File: src/rtl/scr_wr_arbiter.sv
// Screen RAM write-port arbiter: buffered host writes plus a fill engine.
// One RAM write per clock, host first, with a starvation guard for the fill.
module scr_wr_arbiter #(
    parameter int unsigned FIFO_DEPTH   = 4,
    parameter int unsigned MAX_HOST_RUN = 8
) (
    input  logic        clk,
    input  logic        rst_n,
    input  logic        host_wr,
    input  logic [15:0] host_addr,
    input  logic [7:0]  host_data,
    output logic        host_full,
    output logic        host_ovf,
    input  logic        ovf_clr,
    input  logic        fill_start,
    input  logic        fill_abort,
    input  logic [15:0] fill_base,
    input  logic [15:0] fill_len,
    input  logic [7:0]  fill_val,
    output logic        fill_busy,
    output logic        fill_done,
    output logic        ram_wren,
    output logic [15:0] ram_wraddress,
    output logic [7:0]  ram_data
);

    localparam int unsigned PW = (FIFO_DEPTH > 1) ? $clog2(FIFO_DEPTH) : 1;
    localparam int unsigned CW = PW + 1;
    localparam int unsigned RW = $clog2(MAX_HOST_RUN + 1);
    localparam logic [CW-1:0] DEPTH_C = CW'(FIFO_DEPTH);
    localparam logic [RW-1:0] RUN_MAX = RW'(MAX_HOST_RUN);

    typedef enum logic [1:0] {
        S_IDLE,
        S_FILL,
        S_DONE
    } state_e;

    // Host write FIFO
    logic [23:0]   mem_q [FIFO_DEPTH];
    logic [PW-1:0] wp_q, wp_d;
    logic [PW-1:0] rp_q, rp_d;
    logic [CW-1:0] used_q, used_d;
    logic          ovf_q, ovf_d;

    // Fill engine
    state_e        state_q, state_d;
    logic [15:0]   base_q, base_d;
    logic [15:0]   len_q, len_d;
    logic [15:0]   cnt_q, cnt_d;
    logic [7:0]    val_q, val_d;
    logic          zlen_q, zlen_d;
    logic          done_q, done_d;

    // Arbiter and registered RAM port
    logic [RW-1:0] run_q, run_d;
    logic          wren_q, wren_d;
    logic [15:0]   waddr_q, waddr_d;
    logic [7:0]    wdata_q, wdata_d;

    logic          fifo_empty;
    logic          push;
    logic          pop;
    logic          host_gnt;
    logic          fill_gnt;
    logic          fill_last;
    logic [23:0]   head;

    assign fifo_empty = (used_q == '0);
    assign host_full  = (used_q == DEPTH_C);
    assign head       = mem_q[rp_q];
    assign fill_last  = (cnt_q == len_q - 16'd1);

    assign host_gnt = !fifo_empty &&
                      ((state_q != S_FILL) || (run_q < RUN_MAX));
    assign fill_gnt = !host_gnt && (state_q == S_FILL);

    assign push = host_wr && !host_full;
    assign pop  = host_gnt;

    // FIFO pointers, occupancy and sticky overflow flag
    always_comb begin
        wp_d   = wp_q;
        rp_d   = rp_q;
        used_d = used_q + CW'(push) - CW'(pop);
        ovf_d  = ovf_q;
        if (push) begin
            wp_d = wp_q + PW'(1);
        end
        if (pop) begin
            rp_d = rp_q + PW'(1);
        end
        if (host_wr && host_full) begin
            ovf_d = 1'b1;
        end else if (ovf_clr) begin
            ovf_d = 1'b0;
        end
    end

    // Fill FSM next state, region latch and completion pulse
    always_comb begin
        state_d = state_q;
        base_d  = base_q;
        len_d   = len_q;
        cnt_d   = cnt_q;
        val_d   = val_q;
        zlen_d  = zlen_q;
        done_d  = 1'b0;
        unique case (state_q)
            S_IDLE: begin
                if (fill_start) begin
                    base_d  = fill_base;
                    len_d   = fill_len;
                    val_d   = fill_val;
                    cnt_d   = 16'd0;
                    zlen_d  = (fill_len == 16'd0);
                    state_d = (fill_len == 16'd0) ? S_DONE : S_FILL;
                end
            end
            S_FILL: begin
                if (fill_gnt) begin
                    cnt_d = cnt_q + 16'd1;
                end
                if (fill_abort) begin
                    state_d = S_IDLE;
                end else if (fill_gnt && fill_last) begin
                    state_d = S_DONE;
                    done_d  = 1'b1;
                end
            end
            S_DONE: begin
                state_d = S_IDLE;
                done_d  = zlen_q && !fill_abort;
            end
            default: begin
                state_d = S_IDLE;
            end
        endcase
    end

    // Host run length and the registered RAM write for this cycle's grant
    always_comb begin
        run_d   = run_q;
        wren_d  = host_gnt || fill_gnt;
        waddr_d = waddr_q;
        wdata_d = wdata_q;
        if ((state_q != S_FILL) || fill_gnt) begin
            run_d = '0;
        end else if (host_gnt) begin
            run_d = run_q + RW'(1);
        end
        if (host_gnt) begin
            waddr_d = head[23:8];
            wdata_d = head[7:0];
        end else if (fill_gnt) begin
            waddr_d = base_q + cnt_q;
            wdata_d = val_q;
        end
    end

    // FIFO storage
    always_ff @(posedge clk or negedge rst_n) begin
        if (!rst_n) begin
            for (int i = 0; i < FIFO_DEPTH; i++) begin
                mem_q[i] <= '0;
            end
        end else if (push) begin
            mem_q[wp_q] <= {host_addr, host_data};
        end
    end

    // State registers
    always_ff @(posedge clk or negedge rst_n) begin
        if (!rst_n) begin
            wp_q    <= '0;
            rp_q    <= '0;
            used_q  <= '0;
            ovf_q   <= 1'b0;
            state_q <= S_IDLE;
            base_q  <= '0;
            len_q   <= '0;
            cnt_q   <= '0;
            val_q   <= '0;
            zlen_q  <= 1'b0;
            done_q  <= 1'b0;
            run_q   <= '0;
            wren_q  <= 1'b0;
            waddr_q <= '0;
            wdata_q <= '0;
        end else begin
            wp_q    <= wp_d;
            rp_q    <= rp_d;
            used_q  <= used_d;
            ovf_q   <= ovf_d;
            state_q <= state_d;
            base_q  <= base_d;
            len_q   <= len_d;
            cnt_q   <= cnt_d;
            val_q   <= val_d;
            zlen_q  <= zlen_d;
            done_q  <= done_d;
            run_q   <= run_d;
            wren_q  <= wren_d;
            waddr_q <= waddr_d;
            wdata_q <= wdata_d;
        end
    end

    assign host_ovf      = ovf_q;
    assign fill_busy     = (state_q != S_IDLE);
    assign fill_done     = done_q;
    assign ram_wren      = wren_q;
    assign ram_wraddress = waddr_q;
    assign ram_data      = wdata_q;

endmodule

File: config.mk
export PLATFORM = asap7
export DESIGN_NAME = scr_wr_arbiter
export DESIGN_NICKNAME = d
export VERILOG_FILES = /design/src/rtl/scr_wr_arbiter.sv
export SDC_FILE = /design/constraint.sdc
export NUM_CORES = 1
export LEC_CHECK = 0
export BUFFER_PORTS_ARGS = -buffer_cell BUFx2_ASAP7_75t_R
export CORE_ASPECT_RATIO = 0.75
export CORE_UTILIZATION = 40
export CORNER = BC
export DETAILED_ROUTE_END_ITERATION = 10
export GPL_TIMING_DRIVEN = 0
export SLEW_MARGIN = 0
export SYNTH_ARGS = -nofsm -noshare
export SYNTH_HDL_FRONTEND = slang
export SYNTH_SLANG_ARGS = --single-unit
File: constraint.sdc
# times in ps, capacitances in fF
create_clock -name clk -period 500 [get_ports clk]
set_input_delay 50 -clock clk [delete_from_list [all_inputs] [get_ports clk]]
set_output_delay 50 -clock clk [all_outputs]
set_load 1 [all_outputs]
Word-level counts from Yosys, hierarchy flattened
Cells that the tools add are included.

storage, ports and cells
  register bits after elaboration = 193
  bits of input ports = 70
  word-level logic and storage cells = 91

operators by class
  mux-type cells = 25
  eq/ne operators = 8
  reduce and logical (&&, ||, !) cells = 25
  $lt $le $gt $ge = 4
  add/sub/neg operators = 8
  bitwise operators = 2

operators by type and width
  cell                     count
  $bwmux W96               1
  $mux W24                 3
  $mux W16                 4
  $bmux W24 S2             1
  $demux W24 S2            1
  $pmux W16 S2             1
  $add A16 B1 Y16 const B  1
  $add A16 B16 Y16         1
  $eq A16 B16 Y1           1
  $logic_not A16 Y1        1
  $mux W8                  2
  $sub A16 B1 Y16 const B  1
  $reduce_bool A2 Y1       5
  $mux W2                  4
  $mux W4                  2
  $logic_and A1 B1 Y1      7
  $ge A3 B3 Y1 const B     2
  $not A2 Y3               2
  $add A2 B1 Y2 const B    2
  $add A4 B1 Y4 const B    1
  $logic_not A1 Y1         4
  $lt A4 B4 Y1 const B     1
  $mux W1                  4
  $ne A2 B2 Y1 const B     2
  15 further kinds         18

Depth between registers and ports, before layout
Gate-level depths: netlist (run 1).

  depth after elaboration = 9
  mapped depth = 10
  gate-level depth less buffers = 9

Least setup slack after synthesis (run 1)
OpenSTA, ideal clock, no wires.

  path kind = reg-to-reg
  start point = register cnt_q[3]
  end point = register cnt_q[15]
  period minus slack after synthesis = 258.4 ps
  library setup time = 14.6 ps
  arrival = 243.8 ps
  cell stages (with the launch flop) = 8
  setup slack = 241.6 ps
  path through = DFFASRHQNx1 > OR4x1 > OR4x1 > OR5x1 > OR2x2 > OR3x1 > XOR2x2 > AND2x4

between the ends
  word-level cells in the longest chain between the ends = 3

RTL lines
  what                      line  text
  start: declaration        50    logic [15:0] cnt_q, cnt_d;
  start signal: assignment  198   cnt_q <= cnt_d;
  $add A16 B1 Y16           122   cnt_d = cnt_q + 16'd1;
  $mux W16                  121   if (fill_gnt) begin
  $pmux W16 S2              109   unique case (state_q)

No other way between the ends. The select of a mux whose other input is x is not followed.
A chain may end at the register's enable or synchronous reset.

Worst setup path after layout (run 1)
  start point = register state_q[1]
  end point = register used_q[2]

between the ends
  word-level cells in the longest chain between the ends = 4

RTL lines
  what                      line  text
  start: declaration        47    state_e state_q, state_d;
  start signal: assignment  195   state_q <= state_d;
  $ne A2 B1 Y1              75    ((state_q != S_FILL) || (run_q < RUN_MAX));
  $logic_or A1 B1 Y1        75
  $logic_and A1 B1 Y1       74    assign host_gnt = !fifo_empty &&
  $sub A3 B1 Y3             85    used_d = used_q + CW'(push) - CW'(pop);
  net used_d[2]             43    logic [CW-1:0] used_q, used_d;
  end signal: assignment    193   used_q <= used_d;
  end: declaration          43

The timed path passes the listed nets, and every way through them passes these cells.

==> key figures, run 1 <==
Yosys
  – Register bit total from synthesis: 193
  – Synthesized area: between 150 and 200 µm²
  – Dominant synthesized flop cell: DFFASRHQNx1
  – Gate Count Post-Synth: 1046
  – Sequential element share of the synthesized area: 47.9%
  – Yosys cell types: 38
  – Syn avg cell area: around 0.15 µm²
  – Share of flip-flops with an asynchronous set or reset: 100%
  – Ys Warns: 1

GRT
  – Global-route wire length before repair: 5.51 mm
  – GR Util M2: a little over a quarter
  – M3 usage: between 10% and 20%
  – M4 Usage GRT: about 2.7%
  – Largest net degree at the start of global routing: 72
  – Total gr overflow: 0
  – Grt peak-use layer: M2
  – Vias in the first global route: roughly 9500
  – GRT Resource Usage Total: 9.58%

Floorplan
  – Num rows: 62
  – Die span in y: between 15 and 20 µm
  – Initial core utilization: 40.5%
  – Chip Width: 24.6 µm
  – Die area: around 460 µm²
  – Core Region: 377 µm²
  – IO Pins: 99

Layout
  – ANT cells: 0
  – Area grow syn2layout: 18.7%
  – Final net count: 1452
  – Core Util, Final: 48.1%
  – Share of layout cells above drive strength 1: between 30% and 40%
  – Commonest non-fill, non-tap cells in the layout: 193 x DFFASRHQNx1, 193 x TIEHIx1, 191 x BUFx2

Clocking
  – Worst skew pair latency: approximately 64 ps
  – # H-tree levels: 4
  – Max clock buf depth: 2
  – Clock-pin slew on the worst setup and hold paths: around 12 ps
  – CTS root buffer: BUFx8
  – CTS tree: built
  – CTS sink cnt: 193
  – Number of buffers created by CTS: 17

Detailed routing
  – Detailed Route Iter0 Violations: 301
  – Routed vias: about 11000
  – Routed Antenna Nets: 0
  – WL/cell: 2.43 µm
  – Drt pass-1 iters: 4
  – # DRC: 0
  – WL final: 3.69 mm
  – DR vias/cell: about 7.3

Power
  – Sequential power share: 34.7%
  – Power share of the clock group: 19.9%
  – Switch share: 34.9%
  – Leakage: 0.0904 µW
  – Gate power share: 45.4%
  – Switch Pwr: 1060 µW
  – VDD IR max: between 6000 and 7000 µV
  – Pint: 1980 µW
  – Power density over the cells: 16800 mW/mm²

Worst setup path
  – Critical path data required time: 546 ps
  – Worst R2R End: used_q[2]
  – Max incr delay on CP: 55 ps
  – R2r setup slk: 213 ps
  – Crit path capture type: register
  – Crit Path Class: register to register
  – Cell chain of the critical path: NAND2x1 > OA21x2 > BUFx2 > XNOR2x2 > OR2x2 > FAx1 > XNOR2x2 > XNOR2x2
  – Crit path max fanout: 10
  – Critical path arrival: 333 ps
  – Worst R2R Start: state_q[1]
  – Reg2Reg Depth: 8
  – Worst path most repeated cell: XNOR2x2
  – Max stage delay cell, worst path: DFFASRHQNx1
  – Startpoint Class: register

STA
  – Setup violators final: 0
  – Fmax: 3490 MHz
  – Slew HR: 57.7%
  – Slew Viols, Final: 0
  – Fin Setup TNS: 0 ps
  – Post-route clock skew: 7.59 ps
  – Hold Vio Cnt, Final: 0
  – Unrepaired setup endpoints after global routing: false
  – Post-route minimum period: about 290 ps
  – Period utilisation layout: 57.4%
  – Slew @ Worst Pin: 135 ps

Min path
  – Hold Crit Start: fill_len[8]
  – Hold path endpoint: len_q[8]
  – Hold Crit Class: primary input to register
  – Hold path depth: 2

Run
  – Maxcap violations: 0

Status
  – Outcome: finished, final reports clean

Placed design
  – GP Congestion: around 0.56
  – HPWL Detailed: 2.69 mm
  – I/O Buffers: 98
## through the flow
| stage | area, µm² | power [µW] | setup slack (ps) | std cells | hold slack (ps) |
|---|---|---|---|---|---|
| after floorplan | 161 | 2180 | 242 | 1238 | 33.1 |
| after global placement | 172 | 2440 | 188 | 1460 | 39.0 |
| after detailed placement | 173 | 2440 | 223 | 1463 | 39.7 |
| after CTS | 181 | 3050 | 218 | 1508 | 0.0189 |
| after global routing | 181 | 3140 | 210 | 1516 | 1.02 |
| final | 181 | 3040 | 213 | 1516 | 0.884 |
## flip-flops by register name, indices dropped and copies added, names as in the netlist
signal         count
val_q              8
fill_done          1
used_q             3
cnt_q             16
mem_q             96
ram_data           8
base_q            16
len_q             16
ram_wraddress     16
run_q              4
ram_wren           1
rp_q               2
zlen_q             1
host_ovf           1
wp_q               2
state_q            2
## how the worst max path moves through the flow
| stage | endpoint | cells after the start | slack (ps) | startpoint |
|---|---|---|---|---|
| 2_1_floorplan | cnt_q[15] | 7 | 242 | cnt_q[3] |
| 3_3_place_gp | base_q[15] | 1 | 188 | rst_n |
| 3_5_place_dp | used_q[2] | 8 | 223 | state_q[1] |
| 4_1_cts | used_q[2] | 8 | 218 | state_q[1] |
| 5_1_grt | used_q[2] | 8 | 210 | state_q[1] |
| 6_report | used_q[2] | 8 | 213 | state_q[1] |
## worst max-delay path: cells and delay by family, from the launching register on
family	cells	cell delay, ps
xor+xnor	3	81
flops	1	55
simple gates	2	54
compound gates	1	29
buf+inv	1	28
fa+ha+maj	1	17
## per-layer routing
| metal | routed length [µm] | vias to the layer above |
|---|---|---|
| M7 | 0 | - |
| M6 | 0 | 0 |
| M5 | 95 | 0 |
| M4 | 370 | 94 |
| M3 | 1580 | 687 |
| M2 | 1650 | 6310 |
| M1 | - | 3956 |
## cells in the mapped netlist, drive strengths merged (2+ instances only)
master       n  area [µm²]
AND2        39        3.47
AND3        24        2.10
AND4         5       0.510
AND5         6       0.700
AO21       172        15.0
AO22         4       0.525
AO221       11        1.60
AO32         5       0.583
AOI21        5       0.583
BUF         71        5.21
DFFASRHQN  193        73.2
FA           2       0.408
INV         98        4.29
MAJ         12        1.57
NAND2       51        4.46
NOR2       131        11.5
NOR3         3       0.481
OA21        21        2.14
OA211       50        5.83
OAI21       15        1.75
OR2         21        1.84
OR3         24        2.10
OR4          5       0.510
OR5          5       0.583
XNOR2       33        5.29
XOR2        30        4.81
## what timing repair did
item	4_1_cts	5_1_grt
setup endpoints to repair	0	0
hold buffers	14	8
gates resized for setup	0	0
endpoints found under the hold margin	13	8
setup buffers	0	0
## power groups by stage
stage / Clock [µW] / Sequential [µW] / Combinational [µW]
2_1_floorplan: 0 / 1040 / 1140
3_3_place_gp: 0 / 1070 / 1360
3_5_place_dp: 0 / 1070 / 1370
4_1_cts: 608 / 1060 / 1380
5_1_grt: 626 / 1070 / 1450
6_report: 606 / 1060 / 1380
## cell type report
type                       count  area, µm²
clock inverter                 7      0.598
multi-input combinational    683       70.1
sequential                   193       73.2
fill                        1999        196
inverter                      98       4.29
buffer                        71       5.21
tap                          124       3.62
timing repair buffer         123       9.74
tie                          193       8.44
clock buffer                  24       6.28
## cell families after synthesis
kind of cell             after synthesis  synth area share, %
other                                  1               0.0286
XOR/XNOR                              63                 6.61
flip-flops                           193                 47.9
AO/OA/AOI/OAI                        291                 19.4
adder cells (fa/ha/maj)               14                 1.30
AND/OR/NAND/NOR                      315                 18.6
buffers and inverters                169                 6.21
Power figures use the tool's default switching activity.
==> inputs of run 2 (changes only) <==
clock period = 264 ps   (was 500 ps; I/O delays follow)
==> run 2 against run 1 <==
  * Non-clock buffer count up 140
  * Critical path depth unchanged
  * Routed wire length up 2.8%
  * Critical path type unchanged
  * Critical endpoint is now state_q[1]
  * Highest routed layer unchanged
==> key figures, run 2 (synthesis results as in run 1) <==
Floorplan
  – Initial core utilization: between 40% and 50%
  – Num rows: 62
  – Chip Width: 24.6 µm
  – IO Pins: 99
  – Die area: 465 µm²
  – Die span in y: 18.9 µm
  – Core Region: 377 µm²

Detailed routing
  – Post-route M2 wirelength: 1.65 mm
  – Routed vias: 11653
  – # DRC: 0
  – DR vias/cell: between 7 and 8
  – M3 routed WL: 1.66 mm
  – Detailed Route Iter0 Violations: 302
  – Routed Antenna Nets: 0
  – WL M4: 402 µm
  – WL final: 3.79 mm
  – Drt pass-1 iters: 4
  – WL/cell: 2.29 µm

Clocking
  – Clock-pin slew on the worst setup and hold paths: 17 ps
  – CTS sink cnt: roughly 190
  – Number of buffers created by CTS: 17
  – Worst skew pair latency: around 62 ps
  – # H-tree levels: 4
  – Max clock buf depth: 2
  – CTS root buffer: BUFx8
  – CTS tree: built

Power
  – Sequential power share: between 30% and 40%
  – Pint: 3800 µW
  – Gate power share: 46.1%
  – Switch share: 34.8%
  – Power density over the cells: 30300 mW/mm²
  – Switch Pwr: 2030 µW
  – VDD IR max: between 10000 and 15000 µV
  – Leakage: 0.0983 µW
  – Power share of the clock group: 19.6%

Worst setup path
  – Critical path origin: len_q[0]
  – Critical path data required time: 310 ps
  – Startpoint Class: register
  – Max incr delay on CP: 40 ps
  – Crit path max fanout: 7
  – R2r setup slk: 3 ps
  – CP delay by family, top: simple AND/OR/NAND/NOR gates
  – CP endpoint: state_q[1]
  – Worst R2R End: state_q[1]
  – Crit path buf inv count: 1
  – Cell chain of the critical path: BUFx3 > AND5x2 > AND4x1 > XNOR2x2 > AND5x1 > AND5x1 > AO32x1 > OA21x2
  – Worst path most repeated cell: AND5x1
  – Crit path capture type: register
  – Crit Path Class: register to register
  – Worst R2R Start: len_q[0]
  – Max stage delay cell, worst path: DFFASRHQNx1
  – Critical path arrival: 307 ps
  – Reg2Reg Depth: 8
  – Critical path depth in cells: 8

Layout
  – Commonest non-fill, non-tap cells in the layout: 311 x BUFx2, 193 x DFFASRHQNx1, 193 x TIEHIx1
  – Final net count: 1592
  – Area grow syn2layout: 25.8%
  – Commonest non-fill, non-tap cell in the layout: BUFx2
  – Share of layout cells above drive strength 1: 38.0%
  – ANT cells: 0
  – Number of flip-flops in the largest register: between 90 and 100
  – Most flops, register: mem_q
  – Core Util, Final: 51.0%

Placed design
  – GP Congestion: 0.561
  – HPWL Detailed: 2.69 mm
  – I/O Buffers: 98

STA
  – Setup violators final: 0
  – Post-route clock skew: 5.66 ps
  – Slew HR: 58.0%
  – Fin Setup TNS: 0 ps
  – Slew Viols, Final: 0
  – Slew @ Worst Pin: 134 ps
  – Fmax: 3840 MHz
  – Post-route minimum period: 261 ps
  – Period utilisation layout: 98.8%
  – Hold Vio Cnt, Final: 0
  – Hold slack final: ~0.63 ps

GRT
  – Largest net degree at the start of global routing: 72
  – Total gr overflow: 0
  – GRT Resource Usage Total: 9.85%
  – Vias in the first global route: 10145
  – Global-route wire length before repair: 5.70 mm

Min path
  – Hold Crit Class: primary input to register

Status
  – Outcome: finished, final reports clean

Run
  – Maxcap violations: 0
[run 2: through the flow]
| stage | total power [µW] | worst slack, ps | instance area [µm²] | instances |
|---|---|---|---|---|
| final | 5830 | 3.27 | 192 | 1656 |
| after global routing | 6020 | -0.270 | 192 | 1656 |
| after CTS | 5830 | 0.275 | 191 | 1639 |
| after detailed placement | 4620 | -12.6 | 173 | 1463 |
| after global placement | 4610 | -24.7 | 172 | 1460 |
| after floorplan | 4140 | 5.63 | 161 | 1238 |
[run 2: routing by layer]
layer / up-vias / global-route usage [%] / part of all wire, %
M1: 4236 / - / -
M2: 6579 / 26.6 / 43
M3: 764 / 17.3 / 44
M4: 74 / 2.81 / 11
M5: 0 / 2.03 / 2.2
M6: 0 / 0 / 0
M7: - / 0 / 0
[run 2: worst min-delay path by stage]
| stage | from | to | slack, ps | cells after the start |
|---|---|---|---|---|
| after global routing | fill_len[7] | len_q[7] | 0.7 | 4 |
| final | fill_len[7] | len_q[7] | 0.6 | 4 |
| after CTS | fill_len[14] | len_q[14] | 0.2 | 4 |
| after detailed placement | fill_abort | fill_done | 35 | 2 |
| after global placement | fill_abort | fill_done | 35 | 2 |
| after floorplan | rst_n | base_q[0] | 9 | 0 |
[run 2: what timing repair did]
| item | CTS | global route |
|---|---|---|
| gates resized for setup | 3 | 6 |
| endpoints found under the hold margin | 209 | 7 |
| pin swaps | 2 | 6 |
| setup buffers | 7 | 10 |
| hold buffers | 139 | 7 |
| endpoints found under the setup margin | 5 | 5 |
[run 2: power by group through the flow]
stage / sequential [µW] / clock (µW) / combinational, µW
2_1_floorplan: 1980 / 0 / 2160
3_3_place_gp: 2030 / 0 / 2580
3_5_place_dp: 2020 / 0 / 2600
4_1_cts: 2000 / 1150 / 2680
5_1_grt: 2020 / 1190 / 2820
6_report: 2000 / 1140 / 2690
[run 2: worst min-delay path, cell delays in order]
cell	delay [ps]
BUFx2	10
BUFx2	13
BUFx2	12
AO21x1	14
[run 2: cell type report]
class | instances | area (µm²)
Inverter | 98 | 4.29
Tie cell | 193 | 8.44
Clock inverter | 7 | 0.598
Fill cell | 2020 | 185
Sequential cell | 193 | 73.2
Multi-Input combinational cell | 683 | 70.4
Clock buffer | 24 | 6.28
Timing Repair Buffer | 264 | 20.3
Tap cell | 124 | 3.62
Buffer | 70 | 5.23
